[src/rtl/memio_pkg.sv]
// Shared types and constants for the CPU data-side memory/IO bus controller.
// Slot constants name the peripherals already wired to the IO window.
package memio_pkg;

  typedef enum logic [1:0] {
    IDLE   = 2'd0,
    ACCESS = 2'd1,
    DONE   = 2'd2,
    ERR    = 2'd3
  } state_e;

  localparam logic [31:0] IO_BASE_DEFAULT = 32'hFFFFFC00;

  localparam int unsigned SLOT_TUBE     = 0;
  localparam int unsigned SLOT_KEYBOARD = 1;
  localparam int unsigned SLOT_TIMER    = 2;
  localparam int unsigned SLOT_PWM      = 3;
  localparam int unsigned SLOT_WATCHDOG = 5;
  localparam int unsigned SLOT_LED      = 6;
  localparam int unsigned SLOT_SWITCH   = 7;

  localparam logic [31:0] ERR_DATA = 32'h0;

endpackage

[src/rtl/memio_slot_decoder.sv]
// Combinational IO window decoder: 16-byte line address -> {hit, slot index, one-hot}.
// Takes the line address (address[31:4]) so it can be shared with the debug bus.
module memio_slot_decoder
  import memio_pkg::*;
#(
  parameter int unsigned N_SLOTS = 8,
  parameter logic [31:0] IO_BASE = IO_BASE_DEFAULT
) (
  input  logic [27:0]        line_addr,
  output logic               hit,
  output logic [3:0]         slot,
  output logic [N_SLOTS-1:0] onehot
);

  localparam logic [27:0] BASE_LINE = IO_BASE[31:4];

  logic [27:0] offset;

  // Modular subtraction keeps a single comparator for both window ends.
  always_comb begin
    offset = line_addr - BASE_LINE;
    hit    = (offset < 28'(N_SLOTS));
    slot   = offset[3:0];
    onehot = '0;
    for (int unsigned i = 0; i < N_SLOTS; i++) begin
      if (hit && (slot == 4'(i))) onehot[i] = 1'b1;
    end
  end

endmodule

[src/rtl/memio_bus_ctrl.sv]
// CPU data-side bus controller: combinational RAM path, registered IO transactions
// with per-slot ready handshake, CPU stall and timeout bus error.
module memio_bus_ctrl
  import memio_pkg::*;
#(
  parameter int unsigned N_SLOTS = 8,
  parameter logic [31:0] IO_BASE = IO_BASE_DEFAULT,
  parameter int unsigned IO_DW   = 16,
  parameter int unsigned TIMEOUT = 15
) (
  input  logic                       clock,
  input  logic                       reset,
  input  logic [31:0]                caddress,
  input  logic                       memread,
  input  logic                       memwrite,
  input  logic                       ioread,
  input  logic                       iowrite,
  input  logic                       sign_ext,
  input  logic [31:0]                mread_data,
  input  logic [31:0]                wdata,
  input  logic [N_SLOTS*IO_DW-1:0]   io_rdata,
  input  logic [N_SLOTS-1:0]         io_ready,
  output logic [31:0]                address,
  output logic [31:0]                write_data,
  output logic [31:0]                rdata,
  output logic [N_SLOTS-1:0]         io_cs,
  output logic                       io_rd,
  output logic                       io_wr,
  output logic                       stall,
  output logic                       bus_err,
  output logic [31:0]                err_addr
);

  localparam int unsigned   CW       = (TIMEOUT < 2) ? 1 : $clog2(TIMEOUT);
  localparam logic [CW-1:0] CNT_LAST = CW'(TIMEOUT - 1);

  state_e             state_q, state_d;
  logic [31:0]        addr_q, addr_d;
  logic [31:0]        wdata_q, wdata_d;
  logic [31:0]        rdata_q, rdata_d;
  logic [31:0]        err_addr_q, err_addr_d;
  logic [3:0]         slot_q, slot_d;
  logic               wr_q, wr_d;
  logic [CW-1:0]      cnt_q, cnt_d;
  logic [N_SLOTS-1:0] io_cs_q, io_cs_d;
  logic               io_rd_q, io_rd_d;
  logic               io_wr_q, io_wr_d;
  logic               bus_err_q, bus_err_d;

  logic               dec_hit;
  logic [3:0]         dec_slot;
  logic [N_SLOTS-1:0] dec_onehot;
  logic               io_req;
  logic               ready_sel;
  logic [IO_DW-1:0]   slot_data;
  logic [31:0]        slot_ext;

  memio_slot_decoder #(
    .N_SLOTS (N_SLOTS),
    .IO_BASE (IO_BASE)
  ) u_slot_decoder (
    .line_addr (caddress[31:4]),
    .hit       (dec_hit),
    .slot      (dec_slot),
    .onehot    (dec_onehot)
  );

  // Ready is masked by the registered select, so other slots' strobes are ignored.
  always_comb begin
    io_req    = ioread | iowrite;
    ready_sel = |(io_ready & io_cs_q);
    slot_data = '0;
    for (int unsigned s = 0; s < N_SLOTS; s++) begin
      if (slot_q == 4'(s)) slot_data = io_rdata[s*IO_DW +: IO_DW];
    end
    slot_ext             = (sign_ext && slot_data[IO_DW-1]) ? '1 : '0;
    slot_ext[IO_DW-1:0]  = slot_data;
  end

  always_comb begin
    state_d    = state_q;
    addr_d     = addr_q;
    wdata_d    = wdata_q;
    rdata_d    = rdata_q;
    err_addr_d = err_addr_q;
    slot_d     = slot_q;
    wr_d       = wr_q;
    cnt_d      = cnt_q;
    case (state_q)
      IDLE: begin
        if (io_req) begin
          addr_d = caddress;
          if (dec_hit) begin
            state_d = ACCESS;
            wdata_d = wdata;
            slot_d  = dec_slot;
            wr_d    = iowrite;
            cnt_d   = '0;
          end else begin
            state_d    = ERR;
            err_addr_d = caddress;
          end
        end
      end
      ACCESS: begin
        if (ready_sel) begin
          rdata_d = slot_ext;
          state_d = DONE;
        end else if (cnt_q == CNT_LAST) begin
          state_d    = ERR;
          err_addr_d = addr_q;
        end else begin
          cnt_d = cnt_q + 1'b1;
        end
      end
      DONE:    state_d = IDLE;
      ERR:     state_d = IDLE;
      default: state_d = IDLE;
    endcase

    // Strobes are computed from the next state so they line up with it as flops.
    io_cs_d   = '0;
    if (state_d == ACCESS) io_cs_d = (state_q == IDLE) ? dec_onehot : io_cs_q;
    io_rd_d   = (state_d == ACCESS) && !wr_d;
    io_wr_d   = (state_d == ACCESS) && wr_d;
    bus_err_d = (state_d == ERR);
  end

  always_ff @(posedge clock) begin
    if (reset) begin
      state_q    <= IDLE;
      addr_q     <= '0;
      wdata_q    <= '0;
      rdata_q    <= '0;
      err_addr_q <= '0;
      slot_q     <= '0;
      wr_q       <= 1'b0;
      cnt_q      <= '0;
      io_cs_q    <= '0;
      io_rd_q    <= 1'b0;
      io_wr_q    <= 1'b0;
      bus_err_q  <= 1'b0;
    end else begin
      state_q    <= state_d;
      addr_q     <= addr_d;
      wdata_q    <= wdata_d;
      rdata_q    <= rdata_d;
      err_addr_q <= err_addr_d;
      slot_q     <= slot_d;
      wr_q       <= wr_d;
      cnt_q      <= cnt_d;
      io_cs_q    <= io_cs_d;
      io_rd_q    <= io_rd_d;
      io_wr_q    <= io_wr_d;
      bus_err_q  <= bus_err_d;
    end
  end

  always_comb begin
    address    = (state_q == IDLE) ? caddress : addr_q;
    stall      = (state_q == ACCESS) || ((state_q == IDLE) && io_req);
    write_data = '0;
    if ((state_q == ACCESS) && wr_q) write_data = wdata_q;
    else if ((state_q == IDLE) && memwrite && !io_req) write_data = wdata;
    rdata = ERR_DATA;
    if (state_q == DONE) rdata = rdata_q;
    else if ((state_q == IDLE) && memread && !io_req) rdata = mread_data;
    io_cs    = io_cs_q;
    io_rd    = io_rd_q;
    io_wr    = io_wr_q;
    bus_err  = bus_err_q;
    err_addr = err_addr_q;
  end

endmodule

[config.mk]
export PLATFORM = ihp-sg13g2
export DESIGN_NAME = memio_bus_ctrl
export DESIGN_NICKNAME = d
export VERILOG_FILES = /design/src/rtl/memio_pkg.sv /design/src/rtl/memio_slot_decoder.sv /design/src/rtl/memio_bus_ctrl.sv
export SDC_FILE = /design/constraint.sdc
export NUM_CORES = 1
export LEC_CHECK = 0
export BUFFER_PORTS_ARGS = -buffer_cell sg13g2_buf_2
export CAP_MARGIN = 20
export CORE_UTILIZATION = 40
export CTS_CLUSTER_DIAMETER = 50
export DETAILED_ROUTE_END_ITERATION = 8
export GPL_ROUTABILITY_DRIVEN = 0
export GPL_TIMING_DRIVEN = 0
export PLACE_DENSITY_LB_ADDON = 0.2
export REMOVE_ABC_BUFFERS = 1
export SLEW_MARGIN = 30
export SYNTH_ARGS = -nofsm -noshare
export SYNTH_HDL_FRONTEND = slang
export SYNTH_SLANG_ARGS = --single-unit
[constraint.sdc]
create_clock -name clock -period 3.62 [get_ports clock]
set_clock_uncertainty 0.15 [all_clocks]
set_input_delay 0.362 -clock clock [delete_from_list [all_inputs] [get_ports clock]]
set_output_delay 0.362 -clock clock [all_outputs]
set_load 0.05 [all_outputs]
# Word level (Yosys, flattened, before mapping)
# Cells that the tools add are included.
[op_classes] reduce_logical=32 magnitude_cmp=1 eq_ne=26 bitwise=3 n_mux=40 addsub=2
[ops] operator="two-way mux 32 bit" n=10
[ops] operator="two-way mux 16 bit" n=8
[ops] operator="one-hot mux 32 bit (2 select lines)" n=1
[ops] operator="equality test 4 x 3 -> 1 bit, second input constant" n=8
[ops] operator="less-than comparator 28 x 4 -> 1 bit, second input constant" n=1
[ops] operator="subtractor 28 bit, second input constant" n=1
[ops] operator="logical AND 1 bit" n=17
[ops] operator="equality test 4 x 2 -> 1 bit, second input constant" n=4
[ops] operator="two-way mux 4 bit" n=4
[ops] operator="!= test 2 bit, second input constant" n=6
[ops] operator="two-way mux 1 bit" n=11
[ops] operator="AND reduction 5 bit" n=2
[ops] operator="AND 8 bit" n=1
[ops] operator="equality test 4 x 1 -> 1 bit, second input constant" n=2
[ops] operator="zero test 4 bit" n=2
[ops] operator="two-way mux 2 bit" n=4
[ops] operator="one-hot mux 4 bit (2 select lines)" n=1
[ops] operator="OR reduction 8 bit" n=1
[ops] operator="equality test 2 bit, second input constant" n=3
[ops] operator="one-hot mux 2 bit (3 select lines)" n=1
[ops] operator="adder 4 x 1 -> 4 bit, second input constant" n=1
[ops] operator="equality test 2 x 1 -> 1 bit, second input constant" n=2
[ops] operator="equality test 4 bit, second input constant" n=1
[ops] operator="AND reduction 2 bit" n=2
[ops] operator="8 further kinds" n=10
[word_totals] input_bits=239 register_bits=150

# Depth between registers and ports, before layout
# Gate-level depths: netlist of the first run.
[logic_depth] ltp_word=11 depth_mapped=9 mapped_depth_nobuf=6

# Modules after synthesis
# A second synthesis of the first run with hierarchy kept.
[hier_totals] cells_unflattened=981 area_unflattened_um2=15596.8
[modules_own_cells] module="memio_bus_ctrl" instances=1 area_per_inst_um2=15092.4 seq_area_each_um2=6613.5 cells_per_inst=941
[modules_own_cells] module="memio_slot_decoder" instances=1 area_per_inst_um2=504.4 seq_area_each_um2=0.0 cells_per_inst=40

# Worst setup path after synthesis of the first run
# No wires, ideal clock.
[synth_timing] path_kind="input -> output" startpoint="input ioread" endpoint="output write_data[10]" setup_slack_ns=1.957 arrival_ns=1.151 n_path_buf=2 stages=7 cell_sequence="nor2_1 and2_1 and2_1 buf_1 buf_1 a22oi_1 inv_1"
[synth_via] elab_chain_len=5
[synth_rtl] element="from (decl)" line="memio_bus_ctrl.sv:16" text="input logic ioread,"
[synth_rtl] element="OR 1 bit" line="memio_bus_ctrl.sv:70" text="io_req = ioread | iowrite;"
[synth_rtl] element="zero test 1 bit" line="memio_bus_ctrl.sv:164" text="else if ((state_q == IDLE) && memwrite && !io_req) write_data = wdata;"
[synth_rtl] element="logical AND 1 bit" line="memio_bus_ctrl.sv:164"
[synth_rtl] element="two-way mux 32 bit" line="memio_bus_ctrl.sv:164"
[synth_rtl] element="two-way mux 32 bit" line="memio_bus_ctrl.sv:163" text="if ((state_q == ACCESS) && wr_q) write_data = wdata_q;"
[synth_rtl] element="to (decl)" line="memio_bus_ctrl.sv:24" text="output logic [31:0] write_data,"
# Every way passes these cells.

# Worst setup path after layout of the first run
[layout_timing] startpoint="register state_q[0]" endpoint="output rdata[19]"
[layout_via] elab_chain_len=5 elab_cells_between_ends=6
[layout_rtl] element="from (decl)" line="memio_bus_ctrl.sv:37" text="state_e state_q, state_d;"
[layout_rtl] element="from (signal assigned)" line="memio_bus_ctrl.sv:144" text="state_q <= state_d;"
[layout_rtl] element="zero test 2 bit" line="memio_bus_ctrl.sv:167" text="else if ((state_q == IDLE) && memread && !io_req) rdata = mread_data;"
[layout_rtl] element="logical AND 1 bit (2 in a row)" line="memio_bus_ctrl.sv:167"
[layout_rtl] element="two-way mux 32 bit" line="memio_bus_ctrl.sv:167"
[layout_rtl] element="two-way mux 32 bit (*)" line="memio_bus_ctrl.sv:166" text="if (state_q == DONE) rdata = rdata_q;"
[layout_rtl] element="to (decl)" line="memio_bus_ctrl.sv:25" text="output logic [31:0] rdata,"
# Every way passes the cells marked *; elsewhere a longest branch is shown, timed or not.

==> results of run 1 <==
final cells by class:
cell class                      count  area, um^2  area share, %
Timing Repair Buffer              515        4530           21.2
Multi-Input combinational cell    732        7400           34.6
Inverter                           55         299           1.40
Sequential cell                   135        6610           30.9
Clock inverter                      7        38.1          0.178
Tie cell                          135         980           4.58
Clock buffer                       49        1500           7.04
synth_stat cells:
master,n,area share (%)
nand2_1,211,10
dfrbpq_1,135,43
a21oi_1,114,6.8
a22oi_1,96,6.8
mux2_1,68,8.1
buf_1,64,3.0
inv_1,55,2.0
nor2b_1,39,2.3
buf_2,27,1.6
nor3_1,26,1.5
nor2_1,25,1.2
and2_1,23,1.4
and4_1,21,2.0
nand3_1,20,1.2
a21o_1,18,1.5
nand3b_1,13,1.1
o21ai_1,12,0.71
nand2b_1,10,0.59
a221oi_1,9,0.85
nand4_1,9,0.64
buf_8,4,0.62
buf_16,3,0.89
nor4_1,3,0.21
or2_1,3,0.18
and3_1,2,0.17
buf_4,2,0.19
mux2_2,2,0.26
a21oi_2,1,0.095
mux4_1,1,0.25
nor2b_2,1,0.083
nor3_2,1,0.11
nor4_2,1,0.14
or3_2,1,0.095
or4_1,1,0.095
tiehi,1,0.047
xnor2_1,1,0.095
registers in the layout (all words and copies together), names as in the netlist:
name / flops
err_addr: 32
rdata_q: 17
state_q: 2
cnt_q: 4
bus_err: 1
io_rd: 1
addr_q: 32
io_wr: 1
slot_q: 4
io_cs: 8
wr_q: 1
wdata_q: 32
kinds of logic (layout without fill, tap and decap cells):
kind of cell    Yosys count  in the layout  share of synthesized area, %
compound gates          250            250                          16.7
xor+xnor                  1              1                        0.0949
buf+inv                 155            626                          8.29
flops                   135            135                          43.3
mux                      71             71                          8.58
other cells               1            135                        0.0475
simple gates            410            410                          23.0
worst paths after layout:
check              startpoint           to  cells after the start
hold / removal      wdata[12]  wdata_q[12]                      3
setup reg to reg   state_q[0]  wdata_q[14]                     11
setup / recovery   state_q[0]    rdata[19]                     10
hold reg to reg   rdata_q[30]  rdata_q[30]                      2
worst reg2reg max path: stages (launching register included):
cell	delay, ns
dfrbpq_1	0.20
nor2_1	0.14
buf_1	0.24
nand2b_1	0.14
buf_1	0.17
nor4_1	0.20
buf_1	0.22
buf_1	0.19
buf_1	0.21
buf_1	0.18
nand2_1	0.08
a21oi_1	0.08
metal layers:
metal / up-vias / track usage, % / routed length, um
Metal2: 4426 / 28.1 / 24300
Metal4: 0 / 0.0650 / 1710
Metal3: 240 / 20.4 / 23500
Metal5: - / 0 / 0
Metal1: 4719 / - / -
repair_timing:
item                                   4_1_cts  5_1_grt
endpoints found under the hold margin        6        6
setup buffers                                0        0
hold buffers                                 6        6
per-stage QoR:
step	setup WS (ns)	instances
floorplan	-0.642	1057
global placement	-3.71	1435
global route	0.539	1628
finish	0.766	1628
detailed placement	1.14	1560
CTS	0.727	1622
power groups by stage:
| stage | sequential, mW | combinational [mW] | clock [mW] |
|---|---|---|---|
| 2_1_floorplan | 2.22 | 0.382 | 0 |
| 3_3_place_gp | 2.16 | 0.737 | 0 |
| 3_5_place_dp | 2.16 | 0.747 | 0 |
| 4_1_cts | 2.15 | 0.754 | 1.90 |
| 5_1_grt | 2.15 | 0.813 | 1.98 |
| 6_report | 2.15 | 0.758 | 1.89 |
==> out/results.ini, run 1 <==
[status]
status=finished with violations
violations=fanout limit

[power]
p_per_area_mw_per_mm2=224
intPower_mw=3.72
seq_power_share_pct=44.8
leakagePower_nw=1130
finalPower_mw=4.79
p_sw_mw=1.07
clkPwrFrac_pct=39.4
vdd_drop_max_uv=4830
swShare_pct=22.3
comb_power_share_pct=15.8

[finish]
fillers=2160
n_antenna_cell=0
final_common_cell=buf_2
nNetsFinal=1862
layout_common_cells=378 x buf_2, 211 x nand2_1, 135 x dfrbpq_1, 135 x tiehi, 125 x buf_1
areaGrowthSynthToFinish_pct=39.7
final_area_mm2=0.0214
drive_gt1_share_pct=26.7
final_util_pct=56.9

[synthesis]
seq_area_frac_synth_pct=43.3
yosys_warnings=1
synth_area_mm2=0.0153
synthCells=1023
ys_types=36
avgSynthCellArea_um2=14.9
ys_seq_elements=135

[global_route]
grt_pass1_vias=9660
antenna_found_initial=0
grt_max_degree=17
grt_overflow=0
grt_pass1_wl_mm=72.8
gr-usage-all-layers_pct=12.0

[floorplan]
die_h_um=231
die_w_um=231
start_util_pct=40.7
tap_cells=0
row_count=51
num_io_pins=379
core_area_mm2=0.0376
die_area_mm2=0.0531

[hold_path]
min_path_type=in -> reg

[timing]
max_freq_mhz=350
post-route-period-util_pct=78.8
fin_tns_setup_ns=0
finalSetupViolations=0
drv_fanout=1
final_hold_viol_count=0
rsz0062_at_grt=false
period_needed_ns=2.85
worst_slew_pin_slew_ns=0.500
hold_ws_ns=0.0281
slew_viol_final=0
maxSlewHeadroom_pct=80.0

[setup_path]
rrSetupSlack_ns=1.27
critPathBufInv=6
path_max_fanout=8
critPathTopFamily=buffers and inverters
path_cells=nor2_1 -> buf_1 -> and2_1 -> and2_1 -> buf_1 -> buf_1 -> buf_1 -> buf_1 -> a21o_1 -> buf_2
setup.worst_path.end_class=output pin
required_ns=3.11
cp_slowest_cell=buf_1
worstPathArrival_ns=2.34
cpPeakStageDelay_ns=0.24
crit_type=reg -> out
start_kind=flip-flop
crit_top_cell=buf_1

[cts]
clk_latency_ns=0.37
post_cts_resized=0
cts_tree=done
cts_htree_levels=5
cts_sinks=135
path_clk_slew_ns=0.02
cts_buffer_depth=3
cts_buffers=49
cts_root_buf=buf_8

[route]
drtIter0Drc=562
vias_per_cell=5.76
vias=9385
drc_errors=0
ant_nets=0
wl_per_cell_um=30.4
drtPass1Iterations=4
routed_wl_mm=49.5

[placement]
post_dp_cell_area_mm2=0.0196
io_buffers=378
dp_hpwl_mm=40.4

[flow_run]
maxCapViolCount=0

(Power assumes the default switching activity.)
==> inputs of run 2 (changes only) <==
==> constraint.sdc (replaced) <==
create_clock -name clock -period 2.6 [get_ports clock]
set_clock_uncertainty 0.15 [all_clocks]
set_input_delay 0.26 -clock clock [delete_from_list [all_inputs] [get_ports clock]]
set_output_delay 0.26 -clock clock [all_outputs]
set_load 0.05 [all_outputs]
==> run 2 against run 1 <==
The run still ends with fanout limit unresolved; first-iteration DRC count down 5.0%; utilization up 2.3 points; combinational power up 46%; design area up 4.1%; total power up 40%; setup slack worse by 0.58 ns; clock power up 39%; largest power group unchanged.
==> out/results.ini, run 2 (synthesis results as in run 1) <==
[finish]
regArea_mm2=0.00661
drive_gt1_share_pct=26.1
multi_input_area_mm2=0.00741
n_antenna_cell=0
final_area_mm2=0.0223
layout_common_cells=381 x buf_2, 211 x nand2_1, 135 x dfrbpq_1, 135 x tiehi, 121 x buf_1
final_common_cell=buf_2
fin_cells=1681
areaGrowthSynthToFinish_pct=45.5
final_util_pct=59.2
fillers=2079
nNetsFinal=1915

[timing]
period_needed_ns=2.41
fin_ws_ns=0.187
max_freq_mhz=414
maxSlewHeadroom_pct=79.9
finalSetupViolations=0
post-route-period-util_pct=92.8
final_hold_viol_count=0
rsz0062_at_grt=false
slew_viol_final=0
worst_slew_pin_slew_ns=0.504
drv_fanout=1

[route]
routed-wl-metal3_mm=23.5
wl_per_cell_um=29.9
vias=9538
wl_metal4_mm=1.62
drtPass1Iterations=6
vias_per_cell=5.67
drtIter0Drc=534
drc_errors=0
ant_nets=0
routed_wl_mm=50.2
wirelength_metal2_mm=25.1

[setup_path]
cp_slowest_cell=dfrbpq_1
rrSetupSlack_ns=0.41
path_cells=nor2_2 -> buf_4 -> and2_1 -> and2_1 -> buf_1 -> buf_2 -> buf_2 -> buf_2 -> a21o_1 -> buf_2
critPathTopFamily=buffers and inverters
required_ns=2.19
path_max_fanout=8
setup.worst_path.end_class=output pin
endpoint=rdata[25]
crit_cells=10
timing.rr.end=wdata_q[14]
r2r_start=state_q[0]
startpoint=state_q[0]
crit_type=reg -> out
cpPeakStageDelay_ns=0.22
crit_top_cell=buf_2
reg2regPathDepth=11
worstPathArrival_ns=2.00
critPathBufInv=6
start_kind=flip-flop

[placement]
dp.cells=1560
pre_cts_ws_ns=0.197
io_buffers=378
post_dp_cell_area_mm2=0.0196
dp_hpwl_mm=40.4

[cts]
cts_buffer_depth=3
cts_htree_levels=5
cts_tree=done
clk_latency_ns=0.37
cts_buffers=49
cts_root_buf=buf_8
cts_sinks=135
path_clk_slew_ns=0.03

[status]
status=finished with violations
violations=fanout limit

[power]
leakagePower_nw=1100
seq_power_share_pct=44.5
finalPower_mw=6.72
p_sw_mw=1.49
p_per_area_mw_per_mm2=302
clkPwrFrac_pct=39.0
comb_power_share_pct=16.5
intPower_mw=5.22
swShare_pct=22.2
vdd_drop_max_uv=6760

[floorplan]
die_area_mm2=0.0531
die_h_um=231
core_area_mm2=0.0376
row_count=51
start_util_pct=40.7
tap_cells=0
num_io_pins=379
die_w_um=231

[hold_path]
min_path_type=in -> reg
whs_path_depth=4

[global_route]
grt_overflow=0
gr-usage-all-layers_pct=12.2
grt_max_degree=17
grt_pass1_wl_mm=74.8
grt_pass1_vias=9916
antenna_found_initial=0

[flow_run]
maxCapViolCount=0

-- run 2: cell count changes in the layout (fill, tap and decap cells not counted) --
cell,before,now
buf_1,125,121
buf_2,378,381
nor2_1,25,24
dlygate4sd3_1,12,65
buf_4,0,1
nor2_2,0,1
-- run 2: per-layer routing --
metal | track usage, % | part of all wire [%]
Metal5 | 0 | 0.026
Metal2 | 29.2 | 50
Metal3 | 20.4 | 47
Metal4 | 0.0650 | 3.2
-- run 2: area by class of cell --
type	count	area share, %
Tie cell	135	4.40
Clock inverter	7	0.171
Clock buffer	49	6.76
Sequential cell	135	29.7
Inverter	55	1.35
Timing Repair Buffer	568	24.3
Multi-Input combinational cell	732	33.3
-- run 2: worst min path at each step --
stage	from	endpoint	slack, ns
4_1_cts	io_rdata[39]	rdata_q[7]	0.04
6_report	io_rdata[39]	rdata_q[7]	0.06
5_1_grt	io_rdata[39]	rdata_q[7]	0.04
3_5_place_dp	rdata_q[30]	rdata_q[30]	0.13
3_3_place_gp	rdata_q[30]	rdata_q[30]	0.13
2_1_floorplan	rdata_q[30]	rdata_q[30]	0.12
-- run 2: worst min-delay path, stage by stage --
cell and delay [ns]:
buf_2 0.06, nand2_1 0.03, and4_1 0.15, nor3_1 0.04
-- run 2: power by group through the flow --
stage / combinational [mW] / sequential (mW) / clock [mW]
finish: 1.11 / 2.99 / 2.62
CTS: 1.11 / 2.99 / 2.65
global placement: 1.03 / 3.01 / 0
detailed placement: 1.04 / 3.01 / 0
global route: 1.19 / 3.00 / 2.76
floorplan: 0.531 / 3.09 / 0
-- run 2: per-stage QoR --
stage	hold slack [ns]	setup TNS [ns]
final	0.0639	0
after global routing	0.0435	0
after CTS	0.0414	0
after detailed placement	0.134	0
after global placement	0.127	-358.20
after floorplan	0.116	-61.32
-- run 2: repair_timing --
item	CTS	global route
hold endpoints to repair	68	0
gates resized for setup	3	3
endpoints found under the setup margin	10	20
hold buffers	65	0
pin swaps	0	0
setup buffers	0	0
==> inputs of run 3 (changes only) <==
--- a/config.mk
+++ b/config.mk
@@ -17,4 +17,5 @@
 export SLEW_MARGIN = 30
 export SYNTH_ARGS = -nofsm -noshare
 export SYNTH_HDL_FRONTEND = slang
+export SYNTH_HIERARCHICAL = 1
 export SYNTH_SLANG_ARGS = --single-unit
==> run 3 against run 2 <==
The run still ends with fanout limit unresolved; clock-buffer cell count did not move; sequential power barely moved; flip-flop and latch count did not move; sequential share of layout area fell by 0.35 points; critical path depth rose by 1; register-to-register slack got worse by 0.15 ns; design area rose by 1.2%; total power rose by 1.9%; setup slack got worse by 0.046 ns; largest power group unchanged.
==> out/results.ini, run 3 <==
[timing]
rsz0062_at_grt=false
fin_ws_ns=0.140
max_freq_mhz=407
slew_viol_final=0
finalSetupViolations=0
final_hold_viol_count=0
period_needed_ns=2.46
drv_fanout=1
worst_slew_pin_slew_ns=0.306
maxSlewHeadroom_pct=87.8
post-route-period-util_pct=94.6
fin_tns_setup_ns=0
hold_ws_ns=0.0456

[route]
drc_errors=0
drtPass1Iterations=5
wl_per_cell_um=30.3
drtIter0Drc=584
wirelength_metal2_mm=26.6
vias_per_cell=5.71
vias=9394
routed_wl_mm=49.9
ant_nets=0
wl_metal4_mm=1.63
routed-wl-metal3_mm=21.7
highest_layer=Metal4

[floorplan]
start_util_pct=41.1
num_io_pins=379
row_count=51
core_area_mm2=0.0379
tap_cells=0
die_w_um=232
die_h_um=232
die_area_mm2=0.0540

[finish]
multi_input_area_mm2=0.00767
fillers=2065
layout_common_cells=385 x buf_2, 168 x nand2_1, 135 x dfrbpq_1, 135 x tiehi, 112 x buf_1
fin_cells=1645
final_common_cell=buf_2
nNetsFinal=1879
final_area_mm2=0.0225
regArea_mm2=0.00661
n_antenna_cell=0
final_util_pct=59.4
drive_gt1_share_pct=31.1
areaGrowthSynthToFinish_pct=44.4

[synthesis]
ys_types=34
synthCells=981
yosys_warnings=4
yosysMostFrequentCell=nand2_1
yosysTopAreaCellShare_pct=42.4
yosysTopAreaCell=dfrbpq_1
synth_commonest_cells=168 x nand2_1, 135 x dfrbpq_1, 105 x mux2_1
synth.top_cells.by_area=dfrbpq_1 42%, mux2_1 12%, nand2_1 7.8%
ys.flop_type=dfrbpq_1
synth_area_mm2=0.0156
seq_area_frac_synth_pct=42.4
ys_seq_elements=135
avgSynthCellArea_um2=15.9

[setup_path]
rrSetupSlack_ns=0.26
crit_top_cell=buf_1
worstPathArrival_ns=2.05
path_max_fanout=8
path_cells=dlygate4sd3_1 -> buf_2 -> nor2_2 -> and2_1 -> and2_1 -> buf_4 -> buf_1 -> buf_1 -> buf_1 -> a21o_1 -> buf_2
critPathTopFamily=buffers and inverters
critPathBufInv=7
cp_slowest_cell=dlygate4sd3_1
setup.worst_path.end_class=output pin
cpPeakStageDelay_ns=0.37
required_ns=2.19
start_kind=input port
crit_type=in -> out

[cts]
cts_root_buf=buf_8
cts_tree=done
path_clk_slew_ns=0.02
cts_htree_levels=5
cts_buffer_depth=3
cts_buffers=49
clk_latency_ns=0.36
cts_sinks=135

[power]
p_per_area_mw_per_mm2=304
comb_power_share_pct=17.7
seq_power_share_pct=44.0
swShare_pct=23.0
p_sw_mw=1.57
intPower_mw=5.27
clkPwrFrac_pct=38.3
vdd_drop_max_uv=16400
finalPower_mw=6.85
leakagePower_nw=1120

[global_route]
gr-usage-all-layers_pct=11.9
grt_pass1_wl_mm=73.3
antenna_found_initial=0
grt_overflow=0
grt_max_degree=17
grt_pass1_vias=9624

[flow_run]
maxCapViolCount=0

[hold_path]
min_path_type=in -> reg

[placement]
dp.cells=1519
io_buffers=378
pre_cts_ws_ns=-0.0538
dp_hpwl_mm=40.0
post_dp_cell_area_mm2=0.0198

[status]
status=finished with violations
violations=fanout limit

## run 3: changes by cell type in the layout (fill, tap and decap cells not counted), sizes merged, moves of 15 or more
cell   delta
a21oi    -30
nor2b    -15
nor2     +53
mux2     +35
nand2    -42
nand3    -17
and4     -17
nand4    +19
## run 3: worst paths after layout
path	startpoint	to	depth (start not counted)
min	io_rdata[109]	rdata_q[13]	4
min reg2reg	wdata_q[13]	wdata_q[13]	2
max	iowrite	rdata[29]	11
max reg2reg	state_q[0]	wdata_q[24]	12
## run 3: timing repair
item,in CTS,in global routing
hold buffers,68,0
gates resized for setup,0,9
setup endpoints to repair,0,47
endpoints found under the hold margin,70,0
setup buffers,0,2
## run 3: worst min-delay path: cells and delay by family
| kind | cells | cell delay [ns] |
|---|---|---|
| AND/OR/NAND/NOR | 3 | 0.17 |
| buffers and inverters | 1 | 0.05 |
## run 3: routing by layer
layer / vias to the layer above / global-route usage (%)
Metal5: - / 0
Metal4: 0 / 0.0402
Metal3: 230 / 18.3
Metal2: 4474 / 30.6
Metal1: 4690 / -
## run 3: final cells by class
type	instances	share of cell area, %
Inverter	53	1.28
Timing Repair Buffer	566	24.1
Clock inverter	7	0.169
Clock buffer	49	6.68
Multi-Input combinational cell	700	34.0
Sequential cell	135	29.4
Tie cell	135	4.35
## run 3: power by group through the flow
stage	sequential [mW]	clock, mW	combinational [mW]
detailed placement	3.03	0	1.14
floorplan	3.14	0	0.600
global placement	3.03	0	1.14
finish	3.01	2.62	1.21
global route	3.02	2.76	1.30
CTS	3.01	2.66	1.21
## run 3: cells by family (layout without fill, tap and decap cells)
group | count (synthesis) | in the layout | share of synthesized area, %
AND/OR/NAND/NOR | 380 | 380 | 23.0
AO/OA/AOI/OAI | 215 | 215 | 14.0
buffers and inverters | 145 | 675 | 8.41
flip-flops | 135 | 135 | 42.4
multiplexers | 105 | 105 | 12.2
other | 1 | 135 | 0.0465
